$ cat src/rtl/reset_sequencer.sv
// Staged reset release: hold all domain resets, then release stage 0..N-1 in order.
// Optional macro RESET_SEQ_STAGE_ACK_EN gates each release on the previous stage's ack or a timeout.
module reset_sequencer #(
    parameter int NUM_STAGES  = 4,
    parameter int HOLD_CYCLES = 4,
    parameter int STAGE_DELAY = 2,
    parameter int ACK_TIMEOUT = 16,
    parameter int CNT_W       = 8
) (
    input  logic                  CLK,
    input  logic                  RST,
    input  logic                  SW_REQ,
`ifdef RESET_SEQ_STAGE_ACK_EN
    input  logic [NUM_STAGES-1:0] STAGE_ACK,
    output logic                  ACK_ERR,
`endif
    output logic [NUM_STAGES-1:0] OUT_RST,
    output logic                  SEQ_DONE,
    output logic [1:0]            state_dbg
);

    localparam int IDX_W = (NUM_STAGES > 1) ? $clog2(NUM_STAGES) : 1;
    localparam logic [IDX_W-1:0] LAST_IDX   = IDX_W'(NUM_STAGES - 1);
    localparam logic [CNT_W-1:0] HOLD_LAST  = CNT_W'(HOLD_CYCLES - 1);
    localparam logic [CNT_W-1:0] DELAY_LAST = CNT_W'(STAGE_DELAY - 1);

    typedef enum logic [1:0] {
        S_HOLD     = 2'd0,
        S_RELEASE  = 2'd1,
        S_DONE     = 2'd2
`ifdef RESET_SEQ_STAGE_ACK_EN
        , S_WAIT_ACK = 2'd3
`endif
    } state_t;

    state_t                  state_q, state_d;
    logic [CNT_W-1:0]        cnt_q, cnt_d;
    logic [IDX_W-1:0]        idx_q, idx_d;
    logic [NUM_STAGES-1:0]   out_rst_q, out_rst_d;
    logic                    seq_done_q, seq_done_d;
`ifdef RESET_SEQ_STAGE_ACK_EN
    localparam logic [CNT_W-1:0] TMO_LAST = CNT_W'(ACK_TIMEOUT - 1);
    logic                    ack_err_q, ack_err_d;
    logic                    ack_sel;
    logic                    ack_ok;
    logic [IDX_W-1:0]        idx_nxt;
`endif

    // Index-safe bit clear: idx may address past the vector for non power-of-two stage counts.
    function automatic logic [NUM_STAGES-1:0] clr_bit(input logic [NUM_STAGES-1:0] v,
                                                      input logic [IDX_W-1:0] k);
        logic [NUM_STAGES-1:0] r;
        r = v;
        for (int i = 0; i < NUM_STAGES; i++) begin
            if (IDX_W'(i) == k) r[i] = 1'b0;
        end
        return r;
    endfunction

    always_ff @(posedge CLK) begin
        if (RST) begin
            state_q    <= S_HOLD;
            cnt_q      <= '0;
            idx_q      <= '0;
            out_rst_q  <= '1;
            seq_done_q <= 1'b0;
`ifdef RESET_SEQ_STAGE_ACK_EN
            ack_err_q  <= 1'b0;
`endif
        end else begin
            state_q    <= state_d;
            cnt_q      <= cnt_d;
            idx_q      <= idx_d;
            out_rst_q  <= out_rst_d;
            seq_done_q <= seq_done_d;
`ifdef RESET_SEQ_STAGE_ACK_EN
            ack_err_q  <= ack_err_d;
`endif
        end
    end

    always_comb begin
        state_d    = state_q;
        cnt_d      = cnt_q;
        idx_d      = idx_q;
        out_rst_d  = out_rst_q;
        seq_done_d = seq_done_q;
`ifdef RESET_SEQ_STAGE_ACK_EN
        ack_err_d  = ack_err_q;
        ack_sel    = 1'b0;
        for (int i = 0; i < NUM_STAGES; i++) begin
            if (IDX_W'(i) == idx_q) ack_sel = STAGE_ACK[i];
        end
        ack_ok  = (cnt_q >= DELAY_LAST) && ack_sel;
        idx_nxt = idx_q + 1'b1;
`endif
        // A software request restarts the sequence from any state and beats a pending release.
        if (SW_REQ) begin
            state_d    = S_HOLD;
            cnt_d      = '0;
            idx_d      = '0;
            out_rst_d  = '1;
            seq_done_d = 1'b0;
`ifdef RESET_SEQ_STAGE_ACK_EN
            ack_err_d  = 1'b0;
`endif
        end else begin
            unique case (state_q)
                S_HOLD: begin
                    if (cnt_q == HOLD_LAST) begin
                        out_rst_d = clr_bit(out_rst_q, '0);
                        cnt_d     = '0;
`ifdef RESET_SEQ_STAGE_ACK_EN
                        idx_d     = '0;
                        state_d   = S_WAIT_ACK;
`else
                        idx_d     = IDX_W'(1);
                        if (NUM_STAGES > 1) begin
                            state_d = S_RELEASE;
                        end else begin
                            state_d    = S_DONE;
                            seq_done_d = 1'b1;
                        end
`endif
                    end else begin
                        cnt_d = cnt_q + 1'b1;
                    end
                end
                S_RELEASE: begin
                    if (cnt_q == DELAY_LAST) begin
                        out_rst_d = clr_bit(out_rst_q, idx_q);
                        cnt_d     = '0;
                        if (idx_q == LAST_IDX) begin
                            state_d    = S_DONE;
                            seq_done_d = 1'b1;
                        end else begin
                            idx_d = idx_q + 1'b1;
                        end
                    end else begin
                        cnt_d = cnt_q + 1'b1;
                    end
                end
`ifdef RESET_SEQ_STAGE_ACK_EN
                // idx is the stage just released; the next one goes once it acks or times out.
                S_WAIT_ACK: begin
                    if (ack_ok || cnt_q == TMO_LAST) begin
                        if (!ack_ok) ack_err_d = 1'b1;
                        cnt_d = '0;
                        if (idx_q == LAST_IDX) begin
                            state_d    = S_DONE;
                            seq_done_d = 1'b1;
                        end else begin
                            idx_d     = idx_nxt;
                            out_rst_d = clr_bit(out_rst_q, idx_nxt);
                        end
                    end else begin
                        cnt_d = cnt_q + 1'b1;
                    end
                end
`endif
                S_DONE: begin
                    out_rst_d  = '0;
                    seq_done_d = 1'b1;
                end
                default: begin
                    state_d = S_HOLD;
                end
            endcase
        end
    end

    always_comb begin
        OUT_RST   = out_rst_q;
        SEQ_DONE  = seq_done_q;
        state_dbg = state_q;
`ifdef RESET_SEQ_STAGE_ACK_EN
        ACK_ERR   = ack_err_q;
`endif
    end

endmodule
$ cat config.mk
export PLATFORM = ihp-sg13g2
export DESIGN_NAME = reset_sequencer
export DESIGN_NICKNAME = d
export VERILOG_FILES = /design/src/rtl/reset_sequencer.sv
export SDC_FILE = /design/constraint.sdc
export NUM_CORES = 1
export LEC_CHECK = 0
export ABC_AREA = 1
export BUFFER_PORTS_ARGS = -buffer_cell sg13g2_buf_2
export CORE_AREA = 20 20 83 86
export DETAILED_ROUTE_END_ITERATION = 7
export DIE_AREA = 0 0 103 106
export PLACE_DENSITY = 0.57
export SLEW_MARGIN = 20
export SYNTH_ARGS = -nofsm -noshare
export SYNTH_HDL_FRONTEND = slang
export SYNTH_SLANG_ARGS = --single-unit
$ cat constraint.sdc
create_clock -name CLK -period 1.15 [get_ports CLK]
set_clock_uncertainty 0.1 [all_clocks]
set_input_delay 0.115 -clock CLK [delete_from_list [all_inputs] [get_ports CLK]]
set_output_delay 0.115 -clock CLK [all_outputs]
set_load 0.01 [all_outputs]
==> results.cfg, run 1 <==
[run_status]
status = finished, final reports clean

[worst_setup_path]
setup.worst_path.end_class = flop
path_cells = inv_4 -> nand3_1 -> nor2_2 -> nand3_1 -> nor3_2 -> buf_1 -> nor3_2
critical_path_arrival_ns = 1.10
cp_num_cells = 7
max_stage_delay_ns = 0.21
r2r-end = cnt_q[6]
critPathCapture = cnt_q[6]
worstPathRequired_ns = 1.13
cpMaxStageDelayCell = dfrbpq_2
cp.buffers_inverters = 2
r2r_cells = 7
startpoint = state_dbg[1]
rrSetupSlack_ns = 0.03
path_delay_family = simple AND/OR/NAND/NOR gates
crit_type = flop to flop
critPathLaunchType = flop
cp_max_fo = 3
r2r-start = state_dbg[1]

[power_and_ir_drop]
power_density_nw_per_um2 = 541
power_w = 0.00105
peakVddDrop_v = 0.00359
p_leak_nw = 121

[clock_network]
clockRootBuffer = buf_2
cts_sinks = 17
clockBufferDepth = 2
cts_hold_buf = 0
cts_tree = built
clkLatencyLatePin_ns = 0.19
path_clk_slew_ns = 0.06
htreeDepth = 2
cts-buffers-inserted = 5

[run]
maxCapViolCount = 0

[route]
antenna_left = 0
drt-total-wl_um = 2470
first_pass_iters = 4
num_vias = 748
wire_per_inst_um = 16.5
drc = 0
drtIter0Drc = 28
avgViaCountPerCell = 4.99

[floorplanning]
initial_core_util = 0.407
pin_count = 10
die_area_um2 = 10900
num_rows = 16
fp.dieH_um = 106
nWellTaps = 0
fp.dieW_um = 103
core-area_um2 = 3770

[timing]
timing.final.max_slew_violations = 0
setup_viol = 0
slew_headroom = 0.920
worst_slew_pin_slew_ns = 0.201
min_period_ns = 1.12
final-hold-violation-count = 0
drv_fanout = 0
hold_ws_ns = 0.0231
fmax_ghz = 0.895
rsz0062_at_grt = true
finalCritPeriodShare = 0.971

[global_routing]
grt.total_usage = 0.0352
grt_pass1_vias = 732
grt_max_degree = 8
grt.overflow.total = 0
antenna_found_initial = 0
grt_pass1_wl_um = 4050

[synthesis]
ys_seq_elements = 17
synthesis.area_um2 = 1540
yosysSeqAreaShare = 0.542
netlist_instances = 103
synthSimpleGateAreaFrac = 0.333
yosysWarnings = 1
synthMuxAreaShare = 0
avgSynthCellArea_um2 = 14.9
synth_cell_type_count = 20
synth_xor_area_frac = 0.00945
synth_comb_area_leader = simple AND/OR/NAND/NOR gates
synth-compound-area-share = 0.0531

[place]
io_buffers = 9
gp_congestion = 0.487
hpwl_um = 1860

[worst_hold_path]
hold_path.class = input port to flop

[finish]
n_fill_cell = 227
nets = 152
area_growth_syn_to_layout_pct = 26.3
drive_above_1_share = 0.227
antennaDiodeCount = 0
state kept, by name, summed over array words and instances, names as in the netlist:
register	cells
OUT_RST	4
cnt_q	8
state_dbg	2
idx_q	2
SEQ_DONE	1
cells in the mapped netlist:
master / count / area share
a21oi_1: 5 / 0.030
and2_1: 1 / 0.0059
dfrbpq_1: 17 / 0.54
inv_1: 13 / 0.046
inv_2: 1 / 0.0047
inv_4: 1 / 0.0071
nand2_1: 18 / 0.085
nand2_2: 1 / 0.0071
nand2b_1: 1 / 0.0059
nand3_1: 7 / 0.041
nor2_1: 13 / 0.061
nor2_2: 4 / 0.028
nor2b_1: 4 / 0.024
nor2b_2: 1 / 0.0083
nor3_1: 7 / 0.041
nor3_2: 1 / 0.011
nor4_1: 2 / 0.014
o21ai_1: 4 / 0.024
tiehi: 1 / 0.0047
xor2_1: 1 / 0.0094
logic make-up after synthesis:
| group | after synthesis |
|---|---|
| compound gates | 9 |
| flops | 17 |
| xor+xnor | 1 |
| buf+inv | 15 |
| other cells | 1 |
| simple gates | 60 |
routing by layer:
| layer | routed length (µm) | global-route usage | vias to the layer above |
|---|---|---|---|
| Metal5 | 0 | 0 | - |
| Metal4 | 34 | 0 | 0 |
| Metal3 | 1170 | 0.0616 | 10 |
| Metal2 | 1260 | 0.0818 | 320 |
| Metal1 | - | - | 418 |
per-stage QoR:
| stage | TNS [ns] | instance area (µm²) | worst slack, ns | utilization | cells |
|---|---|---|---|---|---|
| global route | -0.112 | 1940 | -0.0401 | 0.514 | 150 |
| global placement | 0 | 1790 | 0.0578 | 0.473 | 135 |
| CTS | 0 | 1850 | 0.0206 | 0.489 | 143 |
| detailed placement | 0 | 1790 | 0.0482 | 0.473 | 135 |
| floorplan | 0 | 1650 | 0.0773 | - | 119 |
| finish | 0 | 1940 | 0.0329 | 0.514 | 150 |
cells in the final DEF, fill, tap and decap left out, types with 2 or more instances in the layout:
cell      count
dfrbpq_2      4
inv_2         2
nand3_1       7
a21oi_1       5
nor3_1        5
nor3_2        3
buf_1        13
buf_2        14
tiehi        17
inv_4         2
nor2_1       12
dfrbpq_1     13
inv_1        14
nor2b_1       4
nor2_2        5
o21ai_1       4
nor4_1        2
nand2_2       2
nand2_1      17
worst reg2reg max path: stages (launching register included):
cell	delay, ns
dfrbpq_2	0.21
inv_4	0.03
nand3_1	0.11
nor2_2	0.09
nand3_1	0.16
nor3_2	0.16
buf_1	0.11
nor3_2	0.04
worst min-delay path by stage:
stage                     from         end  depth (start not counted)
global route               RST    cnt_q[7]                          4
floorplan               SW_REQ  OUT_RST[0]                          2
detailed placement  OUT_RST[0]  OUT_RST[0]                          2
global placement    OUT_RST[0]  OUT_RST[0]                          2
CTS                     SW_REQ    cnt_q[7]                          4
finish                  SW_REQ    cnt_q[7]                          4
where the power goes:
| group | internal (W) | switching (W) | total, W |
|---|---|---|---|
| sequential | 0.000781 | 0.00000212 | 0.000783 |
| combinational | 0.0000108 | 0.0000212 | 0.0000320 |
| clock | 0.0000942 | 0.000142 | 0.000236 |
| total | 0.000886 | 0.000165 | 0.00105 |
repair_timing:
item | 4_1_cts | 5_1_grt
setup buffers | 0 | 7
hold endpoints to repair | 0 | 0
endpoints found under the setup margin | 0 | 11
resized for setup | 0 | 11
cell type report:
class / count / area, µm² / area share
Tie cell: 17 / 123 / 0.0636
Inverter: 15 / 96.2 / 0.0495
Sequential cell: 17 / 840 / 0.433
Multi-Input combinational cell: 70 / 630 / 0.324
Clock buffer: 5 / 45.4 / 0.0234
Timing Repair Buffer: 23 / 191 / 0.0981
Clock inverter: 3 / 16.3 / 0.00841
Power figures use the tool's default switching activity.
==> run 2, diff against run 1 <==
Settings changed: ABC_AREA 1 to 0.
==> run 2 against run 1 <==
Fmax is 3.8% higher. Critical path type unchanged. Sequential power hardly changed. Non-clock buffer count is 5 lower. Critical endpoint is now OUT_RST[3]. Total power is 0.33% lower. Utilization is 2.3 points lower. Clock power is 3% lower. Largest cell class unchanged.
==> results.cfg, run 2 <==
[synthesis]
avgSynthCellArea_um2 = 16.9
yosysSeqAreaShare = 0.536
synth_common_cells = dfrbpq_1 (17), nor2_1 (9), o21ai_1 (7)
yosysMostFrequentCell = dfrbpq_1
ys_seq_elements = 17
yosysWarnings = 1
synth_top_cell_by_area = dfrbpq_1
netlist_instances = 92
synth-main-ff-cell = dfrbpq_1
synthesis.area_um2 = 1550
synth_cell_type_count = 27
synth_top_area_frac = 0.536
synth_area_leaders = dfrbpq_1 (54%), nor2_1 (4.2%), o21ai_1 (4.1%), xnor2_1 (3.7%), a21oi_1 (3.5%)

[worst_setup_path]
cp_max_fo = 7
r2r_cells = 5
critical_path_arrival_ns = 1.06
path_cells = nor2_1 -> nand4_1 -> buf_2 -> or3_2 -> a21o_1
rrSetupSlack_ns = 0.07
cpMaxStageDelayCell = dfrbpq_1
worstPathRequired_ns = 1.13
startpoint = cnt_q[5]
r2r-start = cnt_q[5]
max_stage_delay_ns = 0.21
critPathLaunchType = flop
crit_type = flop to flop
r2r-end = OUT_RST[3]
critPathCapture = OUT_RST[3]
setup.worst_path.end_class = flop

[clock_network]
clockRootBuffer = buf_2
cts-buffers-inserted = 5
clkLatencyLatePin_ns = 0.19
cts_tree = built
cts_sinks = 17
path_clk_slew_ns = 0.06
clockBufferDepth = 2
htreeDepth = 2

[finish]
final_common_cell = tiehi
nets = 133
postLayoutCoreUtil = 0.492
n_fill_cell = 231
antennaDiodeCount = 0
largest_register_ffs = 8
drive_above_1_share = 0.153
layout_common_cells = tiehi (17), buf_2 (16), dfrbpq_1 (15)
area_growth_syn_to_layout_pct = 19.5
top_register = cnt_q

[place]
gp_congestion = 0.460
io_buffers = 9
post-place-ws_ns = 0.0565
hpwl_um = 1840

[timing]
tns_ns = 0
hold_ws_ns = 0.0627
worst_slack_ns = 0.0733
setup_viol = 0
fmax_ghz = 0.929
min_period_ns = 1.08
rsz0062_at_grt = false
worst_slew_pin_slew_ns = 0.189
final-hold-violation-count = 0
drv_fanout = 0
timing.final.max_slew_violations = 0
finalCritPeriodShare = 0.936
slew_headroom = 0.924

[power_and_ir_drop]
power_w = 0.00105
p_leak_nw = 124
power_density_nw_per_um2 = 564
peakVddDrop_v = 0.00272

[floorplanning]
initial_core_util = 0.412
die_area_um2 = 10900
core-area_um2 = 3770
num_rows = 16
fp.dieW_um = 103
pin_count = 10
nWellTaps = 0
fp.dieH_um = 106

[route]
first_pass_iters = 4
drt-total-wl_um = 2410
avgViaCountPerCell = 5.29
num_vias = 693
wire_per_inst_um = 18.4
metal2_length_um = 1300
drtIter0Drc = 21
antenna_left = 0
metal3_length_um = 1070
dr_wl_metal4_um = 35
drc = 0

[global_routing]
grt.overflow.total = 0
grt_max_degree = 8
grt_pass1_vias = 745
grt_pass1_wl_um = 4080
grt.total_usage = 0.0357
antenna_found_initial = 0

[run]
maxCapViolCount = 0

[run_status]
status = finished, final reports clean

[worst_hold_path]
hold_path.class = input port to flop
==> run 2: where the power goes <==
part / total [W] / switching (W) / internal (W)
clock network: 0.000230 / 0.000136 / 0.0000941
registers: 0.000783 / 0.00000344 / 0.000779
logic: 0.0000339 / 0.0000213 / 0.0000126
total: 0.00105 / 0.000161 / 0.000886
==> run 2: critical path: cells and delay by family, from the launching register on <==
family / cells / cell delay (ns)
and+or+nand+nor: 3 / 0.41
AOI/OAI and AO/OA: 1 / 0.11
DFF: 1 / 0.21
buffers and inverters: 1 / 0.13
==> run 2: cell families after synthesis <==
| group | Yosys count | synth area share |
|---|---|---|
| other cells | 1 | 0.00467 |
| xor+xnor | 6 | 0.0561 |
| compound gates | 16 | 0.0981 |
| flops | 17 | 0.536 |
| simple gates | 46 | 0.276 |
| buf+inv | 6 | 0.0292 |
==> run 2: worst min path at each step <==
| stage | startpoint | to | slack (ns) | cells after the start |
|---|---|---|---|---|
| finish | SW_REQ | OUT_RST[1] | 0.06 | 3 |
| detailed placement | OUT_RST[1] | OUT_RST[1] | 0.19 | 2 |
| CTS | SW_REQ | OUT_RST[1] | 0.05 | 3 |
| global placement | OUT_RST[1] | OUT_RST[1] | 0.18 | 2 |
| global route | RST | OUT_RST[1] | 0.05 | 3 |
| floorplan | SW_REQ | OUT_RST[1] | 0.16 | 2 |
==> run 2: metrics by stage <==
step           instances  area, µm²
6_report             131       1860
3_3_place_gp         122       1780
4_1_cts              130       1840
5_1_grt              131       1860
3_5_place_dp         122       1780
2_1_floorplan        108       1670
==> run 2: timing repair <==
item | in CTS | in global routing
resized for setup | 0 | 3
setup buffers | 0 | 1
hold buffers | 0 | 0
setup endpoints to repair | 0 | 9
==> run 2: area by class of cell <==
cell class	instances	area (µm²)	share of cell area
inverter	3	16.3	0.00880
tie	17	123	0.0665
multi-input combinational	68	668	0.360
clock buffer	5	45.4	0.0244
sequential	17	836	0.451
timing repair buffer	18	151	0.0811
clock inverter	3	16.3	0.00880
==> run 2: layer usage <==
layer   part of all wire  global-route usage
Metal3              0.44              0.0563
Metal2              0.54              0.0920
Metal4             0.015                   0
Metal5                 0                   0
